`src/rtl/store_merge_unit.sv`:
```
// Register-to-memory store path: word stores write directly, byte/halfword
// stores read the enclosing word, merge the addressed lanes and write it back.
module store_merge_unit #(
    parameter int MEM_LAT = 1
) (
    input  logic        clk,
    input  logic        reset,
    input  logic        start,
    input  logic [1:0]  size,
    input  logic [31:0] addr,
    input  logic [31:0] reg_data,
    output logic [31:0] mem_addr,
    output logic        mem_wr,
    output logic [31:0] mem_wdata,
    input  logic [31:0] mem_rdata,
    output logic        busy,
    output logic        done,
    output logic        align_err,
    output logic [1:0]  state_dbg
);

    // Handshake: start is sampled only while busy=0; an accepted request keeps
    // busy high until its write, then exactly one of done/align_err pulses for
    // one cycle. A start in the done cycle is a fresh, accepted request.
    typedef enum logic [1:0] {
        IDLE  = 2'd0,
        READ  = 2'd1,
        WRITE = 2'd2
    } state_t;

    localparam logic [1:0] LAT_INIT = 2'(MEM_LAT);

    state_t      state;
    state_t      state_nxt;
    logic [1:0]  cnt;
    logic        byte_q;
    logic [1:0]  lane_q;
    logic [15:0] data_q;
    logic        req_err;
    logic        accept;
    logic [31:0] merged;

    assign req_err = (size == 2'b11)
                  || (size == 2'b01 && addr[0])
                  || (size == 2'b00 && addr[1:0] != 2'b00);
    assign accept  = (state == IDLE) && start;

    always_ff @(posedge clk or posedge reset) begin
        if (reset) begin
            state <= IDLE;
        end else begin
            state <= state_nxt;
        end
    end

    always_comb begin
        state_nxt = state;
        case (state)
            IDLE: begin
                if (start && !req_err) begin
                    state_nxt = (size == 2'b00) ? WRITE : READ;
                end
            end
            READ: begin
                if (cnt == 2'd1) begin
                    state_nxt = WRITE;
                end
            end
            WRITE:   state_nxt = IDLE;
            default: state_nxt = IDLE;
        endcase
    end

    always_comb begin
        mem_wr    = (state == WRITE);
        busy      = (state != IDLE);
        state_dbg = state;
    end

    // Only the addressed lane(s) are replaced; the rest come from memory.
    always_comb begin
        merged = mem_rdata;
        if (byte_q) begin
            case (lane_q)
                2'd0:    merged[7:0]   = data_q[7:0];
                2'd1:    merged[15:8]  = data_q[7:0];
                2'd2:    merged[23:16] = data_q[7:0];
                default: merged[31:24] = data_q[7:0];
            endcase
        end else if (lane_q[1]) begin
            merged[31:16] = data_q;
        end else begin
            merged[15:0] = data_q;
        end
    end

    always_ff @(posedge clk or posedge reset) begin
        if (reset) begin
            mem_addr  <= '0;
            mem_wdata <= '0;
            done      <= 1'b0;
            align_err <= 1'b0;
            cnt       <= '0;
            byte_q    <= 1'b0;
            lane_q    <= '0;
            data_q    <= '0;
        end else begin
            done      <= (state == WRITE);
            align_err <= accept && req_err;
            if (accept) begin
                byte_q   <= size[1];
                lane_q   <= addr[1:0];
                data_q   <= reg_data[15:0];
                mem_addr <= {addr[31:2], 2'b00};
                if (!req_err) begin
                    if (size == 2'b00) begin
                        mem_wdata <= reg_data;
                    end else begin
                        cnt <= LAT_INIT;
                    end
                end
            end else if (state == READ) begin
                cnt <= cnt - 2'd1;
                if (cnt == 2'd1) begin
                    mem_wdata <= merged;
                end
            end
        end
    end

endmodule

```
`config.mk`:
```
export PLATFORM = ihp-sg13g2
export DESIGN_NAME = store_merge_unit
export DESIGN_NICKNAME = d
export VERILOG_FILES = /design/src/rtl/store_merge_unit.sv
export SDC_FILE = /design/constraint.sdc
export NUM_CORES = 1
export LEC_CHECK = 0
export ABC_AREA = 1
export BUFFER_PORTS_ARGS = -buffer_cell sg13g2_buf_2
export CORE_MARGIN = 25
export CORE_UTILIZATION = 53
export DETAILED_ROUTE_END_ITERATION = 7
export HOLD_SLACK_MARGIN = 0.08
export MAX_ROUTING_LAYER = Metal4
export PLACE_DENSITY = 0.82
export RECOVER_POWER = 50
export SLEW_MARGIN = 20
export SYNTH_ARGS = -nofsm -noshare
export SYNTH_HDL_FRONTEND = slang
export SYNTH_SLANG_ARGS = --single-unit
```
`constraint.sdc`:
```
create_clock -name clk -period 2.7 [get_ports clk]
set_input_delay 0.675 -clock clk [delete_from_list [all_inputs] [get_ports clk]]
set_output_delay 0.675 -clock clk [all_outputs]
set_load 0.02 [all_outputs]
```
==> results.json, run 1 <==
{
  "cp_slowest_cell": "nand2_1",
  "nets": 957,
  "dpl_worst_slack_ns": 0.6646,
  "ys.warnings.count": 1,
  "antenna_found_initial": 0,
  "cts_resized": 0,
  "grt_start_max_net_pins": 17,
  "endpoint_kind": "register",
  "synthXorXnorAreaFrac_pct": 0.1574,
  "ys_types": 22,
  "worstPathMaxFanout": 8,
  "fanout_violations": 1,
  "die_h_um": 181.9,
  "ant_nets": 0,
  "drtPass1Iterations": 4,
  "violations": "max-fanout violations",
  "grt_usage_pct": 12.89,
  "yosys.area_share.simple_pct": 31.80,
  "cts_buffers": 17,
  "placementRows": 34,
  "clk_latency_ns": 0.33,
  "slew_violations": 0,
  "h-tree-depth": 4,
  "powerDensity_nw_per_um2": 562.1,
  "status": "finished, violations left",
  "synth_common_cells": "nand2_1 (196), dfrbpq_1 (87), nand3_1 (70), o21ai_1 (48), nor2_1 (42)",
  "ctsHoldBuffers": 0,
  "grtUsagemetal3_pct": 14.59,
  "irDropWorstVdd_mv": 7.322,
  "synth_comb_area_leader": "simple AND/OR/NAND/NOR gates",
  "coreArea_um2": 16840,
  "grt_pass1_wl_um": 34800,
  "vias_per_cell": 5.788,
  "finalSetupViolations": 0,
  "grt_pass1_vias": 5048,
  "crit_chain": "buf_2 > nor2_2 > inv_4 > nor2_2 > nor2_1 > nand3_1 > nand2_1 > buf_2 > buf_1 > nand2_2 > nand2_1",
  "antenna_cells": 0,
  "dp_cells": 837,
  "cts_root_buf": "buf_4",
  "fin_area_um2": 11130,
  "grt_use_metal4_pct": 0.2957,
  "final-hold-violation-count": 0,
  "clockBufferDepth": 2,
  "gp_congestion": 0.7430,
  "cpPeakStageDelay_ns": 0.30,
  "fmaxAchievable_ghz": 0.5262,
  "yosysTopAreaCellShare_pct": 46.23,
  "use_metal2_pct": 23.30,
  "overflow": 0,
  "postCtsSetupBuffers": 0,
  "setup-tns-final_ns": 0,
  "drc": 0,
  "dieArea_um2": 33080,
  "rsz0062_at_grt": "false",
  "finalPower_mw": 6.254,
  "power.leakage_nw": 416.1,
  "setup_slack_ns": 0.7995,
  "hp-class": "register to register",
  "io_buffers": 168,
  "synth-main-ff-cell": "dfrbpq_1",
  "worstMarginPinSlew_ns": 0.3997,
  "critical_path_required_ns": 2.92,
  "worstPathArrival_ns": 2.12,
  "max_slew_margin_pct": 84.06,
  "cap_violations": 0,
  "wl_per_cell_um": 26.94,
  "drt_wl_total_um": 23250,
  "yosysMostFrequentCell": "nand2_1",
  "setup.worst_path.start_class": "primary input",
  "timing.final.crit_share_pct": 70.39,
  "drive_gt1_share_pct": 24.45,
  "hold_slack_ns": 0.3005,
  "post_dp_cell_area_um2": 10730,
  "die_w_um": 181.9,
  "avgSynthCellArea_um2": 14.32,
  "critical_path_class": "primary input to register",
  "clock_skew_ns": 0.003901,
  "cts_sinks": 87,
  "ios": 171,
  "top_usage_layer": "Metal2",
  "clkTransAtPathRegs_ns": 0.04,
  "synth_mux_area_share_pct": 5.904,
  "start_util_pct": 54.74,
  "syn_to_final_growth_pct": 20.68,
  "syn-cell-area_um2": 9219,
  "fin_util_pct": 66.06,
  "yosys.area.top_type": "dfrbpq_1",
  "synth_seq_cells": 87,
  "syn_inst": 644,
  "synth_compound_area_share_pct": 7.577,
  "seq_area_frac_synth_pct": 46.23,
  "fin_cells": 863,
  "taps": 0,
  "dpl.hpwl_um": 19560,
  "tritoncts": "built",
  "first_iter_violations": 313,
  "synth_area_leaders": "dfrbpq_1 (46%), nand2_1 (15%), nand3_1 (6.9%), mux2_1 (5.9%), o21ai_1 (4.7%)",
  "fin_crit_ns": 1.900,
  "dr_total_vias": 4995
}
-- cells by family after synthesis --
family | count (synthesis)
XOR/XNOR | 1
AO/OA/AOI/OAI | 77
other | 1
buffers and inverters | 87
flip-flops | 87
AND/OR/NAND/NOR | 361
multiplexers | 30
-- flip-flops by register name (all words and copies together) (netlist names) --
| name | count |
|---|---|
| align_err | 1 |
| byte_q | 1 |
| cnt | 2 |
| data_q | 16 |
| done | 1 |
| lane_q | 2 |
| mem_addr | 30 |
| mem_wdata | 32 |
| state_dbg | 2 |
-- cell usage in the layout, fill, tap and decap left out --
cell,n
nor2b_1,1
buf_2,153
inv_2,2
nor2_1,43
nand2_1,198
nand2_2,33
buf_8,16
xnor2_1,1
nor2_2,5
nand3b_1,4
o21ai_1,48
dfrbpq_1,87
tielo,2
inv_4,1
inv_1,51
buf_4,1
mux2_1,30
nand3_1,70
nor3_1,6
buf_1,81
a21oi_1,29
nand2b_1,1
-- critical path, delay by kind of cell --
kind                   cells  cell delay (ns)
buffers and inverters      4             0.53
AND/OR/NAND/NOR            7             0.92
-- path summary, 6_finish.rpt --
kind / from / endpoint / slack, ns / cells after the start
max: size[1] / mem_wdata[22] / 0.80 / 11
min: mem_wdata[31] / mem_wdata[31] / 0.30 / 2
max reg2reg: state_dbg[0] / mem_wdata[22] / 0.90 / 8
min reg2reg: mem_wdata[31] / mem_wdata[31] / 0.30 / 2
max in group asynchronous: reset / mem_wdata[4] / 1.27 / 5
min in group asynchronous: reset / mem_wdata[16] / 0.63 / 2
-- metal layers --
layer   vias to the layer above  wire length [µm]
Metal3                      165             10230
Metal4                        0               993
Metal5                        -                 0
Metal1                     2574                 -
Metal2                     2256             12030
-- power by group --
group | internal [mW] | switching [mW]
clock network | 0.457 | 0.336
registers | 2.61 | 0.236
logic | 0.984 | 1.64
total | 4.05 | 2.21
-- cell type report --
cell class              count  area [µm²]
fillers                   909        5715
flip-flops and latches     87        4262
multi-input cells         469        4179
repair buffers            234        1976
clock buffers              17       391.9
inverters                  45       254.0
clock inverters             9       48.99
tie cells                   2       14.52
Power figures use the tool's default switching activity.
==> run 2, diff against run 1 <==
Settings changed: CORE_UTILIZATION 53 to 48, PLACE_DENSITY 0.82 to 0.78.
Clock period 2.7 ns to 1.7 ns, I/O delays scaled along.
==> results.json, run 2 (synthesis gave the netlist of run 1 again) <==
{
  "powerDensity_nw_per_um2": 894.3,
  "hp-class": "primary input to register",
  "antenna_cells": 0,
  "tritoncts": "built",
  "start_util_pct": 49.18,
  "holdPathStages": 3,
  "clkPwrFrac_pct": 12.7,
  "layout_commonest_cell": "nand2_1",
  "clk_latency_ns": 0.34,
  "timing.final.crit_share_pct": 84.38,
  "worstPathArrival_ns": 1.65,
  "dr_total_vias": 5116,
  "taps": 0,
  "ios": 171,
  "dpl.hpwl_um": 20250,
  "power_frac_seq_pct": 44.9,
  "r2r_setup_slack_ns": 0.27,
  "die_h_um": 188.6,
  "h-tree-depth": 4,
  "rr_worst_depth": 9,
  "largest_reg_flops": 32,
  "max_slew_margin_pct": 88.41,
  "io_buffers": 168,
  "mostFrequentLayoutCells": "nand2_1 (197), buf_2 (153), buf_1 (92), dfrbpq_1 (87), nand3_1 (70)",
  "dp_cells": 848,
  "grt_start_max_net_pins": 17,
  "finalSetupViolations": 0,
  "fin_crit_ns": 1.435,
  "post_dp_cell_area_um2": 10840,
  "clockBufferDepth": 2,
  "final-hold-violation-count": 0,
  "worstHoldEndpoint": "data_q[15]",
  "top_register": "mem_wdata",
  "placementRows": 36,
  "nets": 968,
  "fillers": 1061,
  "cts_root_buf": "buf_4",
  "drive_gt1_share_pct": 24.26,
  "fanout_violations": 1,
  "coreArea_um2": 18750,
  "overflow": 0,
  "drt_wl_total_um": 24150,
  "rsz0062_at_grt": "false",
  "gp_congestion": 0.7044,
  "cpPeakStageDelay_ns": 0.24,
  "swShare_pct": 35.74,
  "grt_usage_pct": 12.60,
  "fin_cells": 874,
  "fin_util_pct": 59.79,
  "antenna_found_initial": 0,
  "setup-tns-final_ns": 0,
  "grt_pass1_vias": 5150,
  "violations": "max-fanout violations",
  "power.leakage_nw": 526.6,
  "vias_per_cell": 5.854,
  "drc": 0,
  "worst_r2r_endpoint": "mem_wdata[18]",
  "power_frac_comb_pct": 42.4,
  "fin_area_um2": 11210,
  "endpoint_kind": "register",
  "die_w_um": 188.6,
  "critPathMostFrequentCell": "nand2_1",
  "critical_path_class": "register to register",
  "cts_resized": 0,
  "cts_buffers": 17,
  "worstMarginPinSlew_ns": 0.2906,
  "status": "finished, violations left",
  "grt_pass1_wl_um": 36860,
  "setup.worst_path.start_class": "register",
  "crit_chain": "nor2_2 > nand2_1 > inv_1 > buf_2 > buf_1 > nand2_1 > nand2_1 > nand2_2 > nand2_1",
  "drtPass1Iterations": 5,
  "fmaxAchievable_ghz": 0.6971,
  "hp-start": "reg_data[15]",
  "slew_violations": 0,
  "cap_violations": 0,
  "cp_slowest_cell": "inv_1",
  "intPower_mw": 6.441,
  "irDropWorstVdd_mv": 18.82,
  "cts_sinks": 87,
  "wl_per_cell_um": 27.63,
  "dieArea_um2": 35560,
  "worstPathMaxFanout": 8,
  "ant_nets": 0,
  "critical_path_required_ns": 1.92,
  "syn_to_final_growth_pct": 21.59,
  "top_regs": "mem_wdata x32, mem_addr x30, data_q x16",
  "p_sw_mw": 3.583,
  "regToRegStartpoint": "state_dbg[0]",
  "clkTransAtPathRegs_ns": 0.04,
  "crit_start": "state_dbg[0]",
  "ctsHoldBuffers": 0,
  "clock_skew_ns": 0.006008,
  "first_iter_violations": 424,
  "postCtsSetupBuffers": 0
}
run 2: cell count changes in the layout (fill, tap and decap cells not counted):
cell	previous run	this run
buf_1	81	92
nand2_2	33	34
nand2_1	198	197
run 2: metal layers:
layer / global-route usage, % / wire length, µm / vias up
Metal2: 22.15 / 11960 / 2327
Metal1: - / - / 2585
Metal4: 0.2841 / 1069 / 0
Metal3: 14.75 / 11120 / 204
Metal5: - / 0 / -
run 2: critical path, delay by kind of cell (launching register included):
family	cells	cell delay, ns
DFF	1	0.20
and+or+nand+nor	6	0.56
buffers and inverters	3	0.55
run 2: stage by stage:
stage / setup slack, ns / hold WS [ns] / power, mW
3_3_place_gp: 0.1690 / 0.2876 / 8.703
3_5_place_dp: 0.02893 / 0.2877 / 8.839
6_report: 0.2655 / 0.2730 / 10.02
5_1_grt: 0.1436 / 0.2458 / 10.66
2_1_floorplan: 0.3085 / 0.2937 / 7.420
4_1_cts: 0.3134 / 0.2549 / 10.13
run 2: final cells by class:
class                           count  area [µm²]  area share [%]
Timing Repair Buffer              245        2056           18.34
Sequential cell                    87        4262           38.02
Inverter                           45       254.0           2.266
Tie cell                            2       14.52          0.1295
Multi-Input combinational cell    469        4182           37.31
Clock buffer                       17       391.9           3.496
Clock inverter                      9       48.99          0.4370
run 2: worst max path at each step:
stage	endpoint	cells after the start
floorplan	align_err	1
global placement	mem_wdata[24]	9
detailed placement	mem_wdata[3]	11
CTS	mem_wdata[2]	8
global route	mem_wdata[18]	9
finish	mem_wdata[18]	9
run 2: power by group through the flow:
stage                     Combinational [mW]  Sequential, mW  Clock (mW)
after floorplan                         2.57            4.85           0
after global placement                  4.20            4.50           0
after detailed placement                4.31            4.53           0
after CTS                               4.32            4.51        1.30
after global routing                    4.71            4.58        1.38
final                                   4.25            4.50        1.28
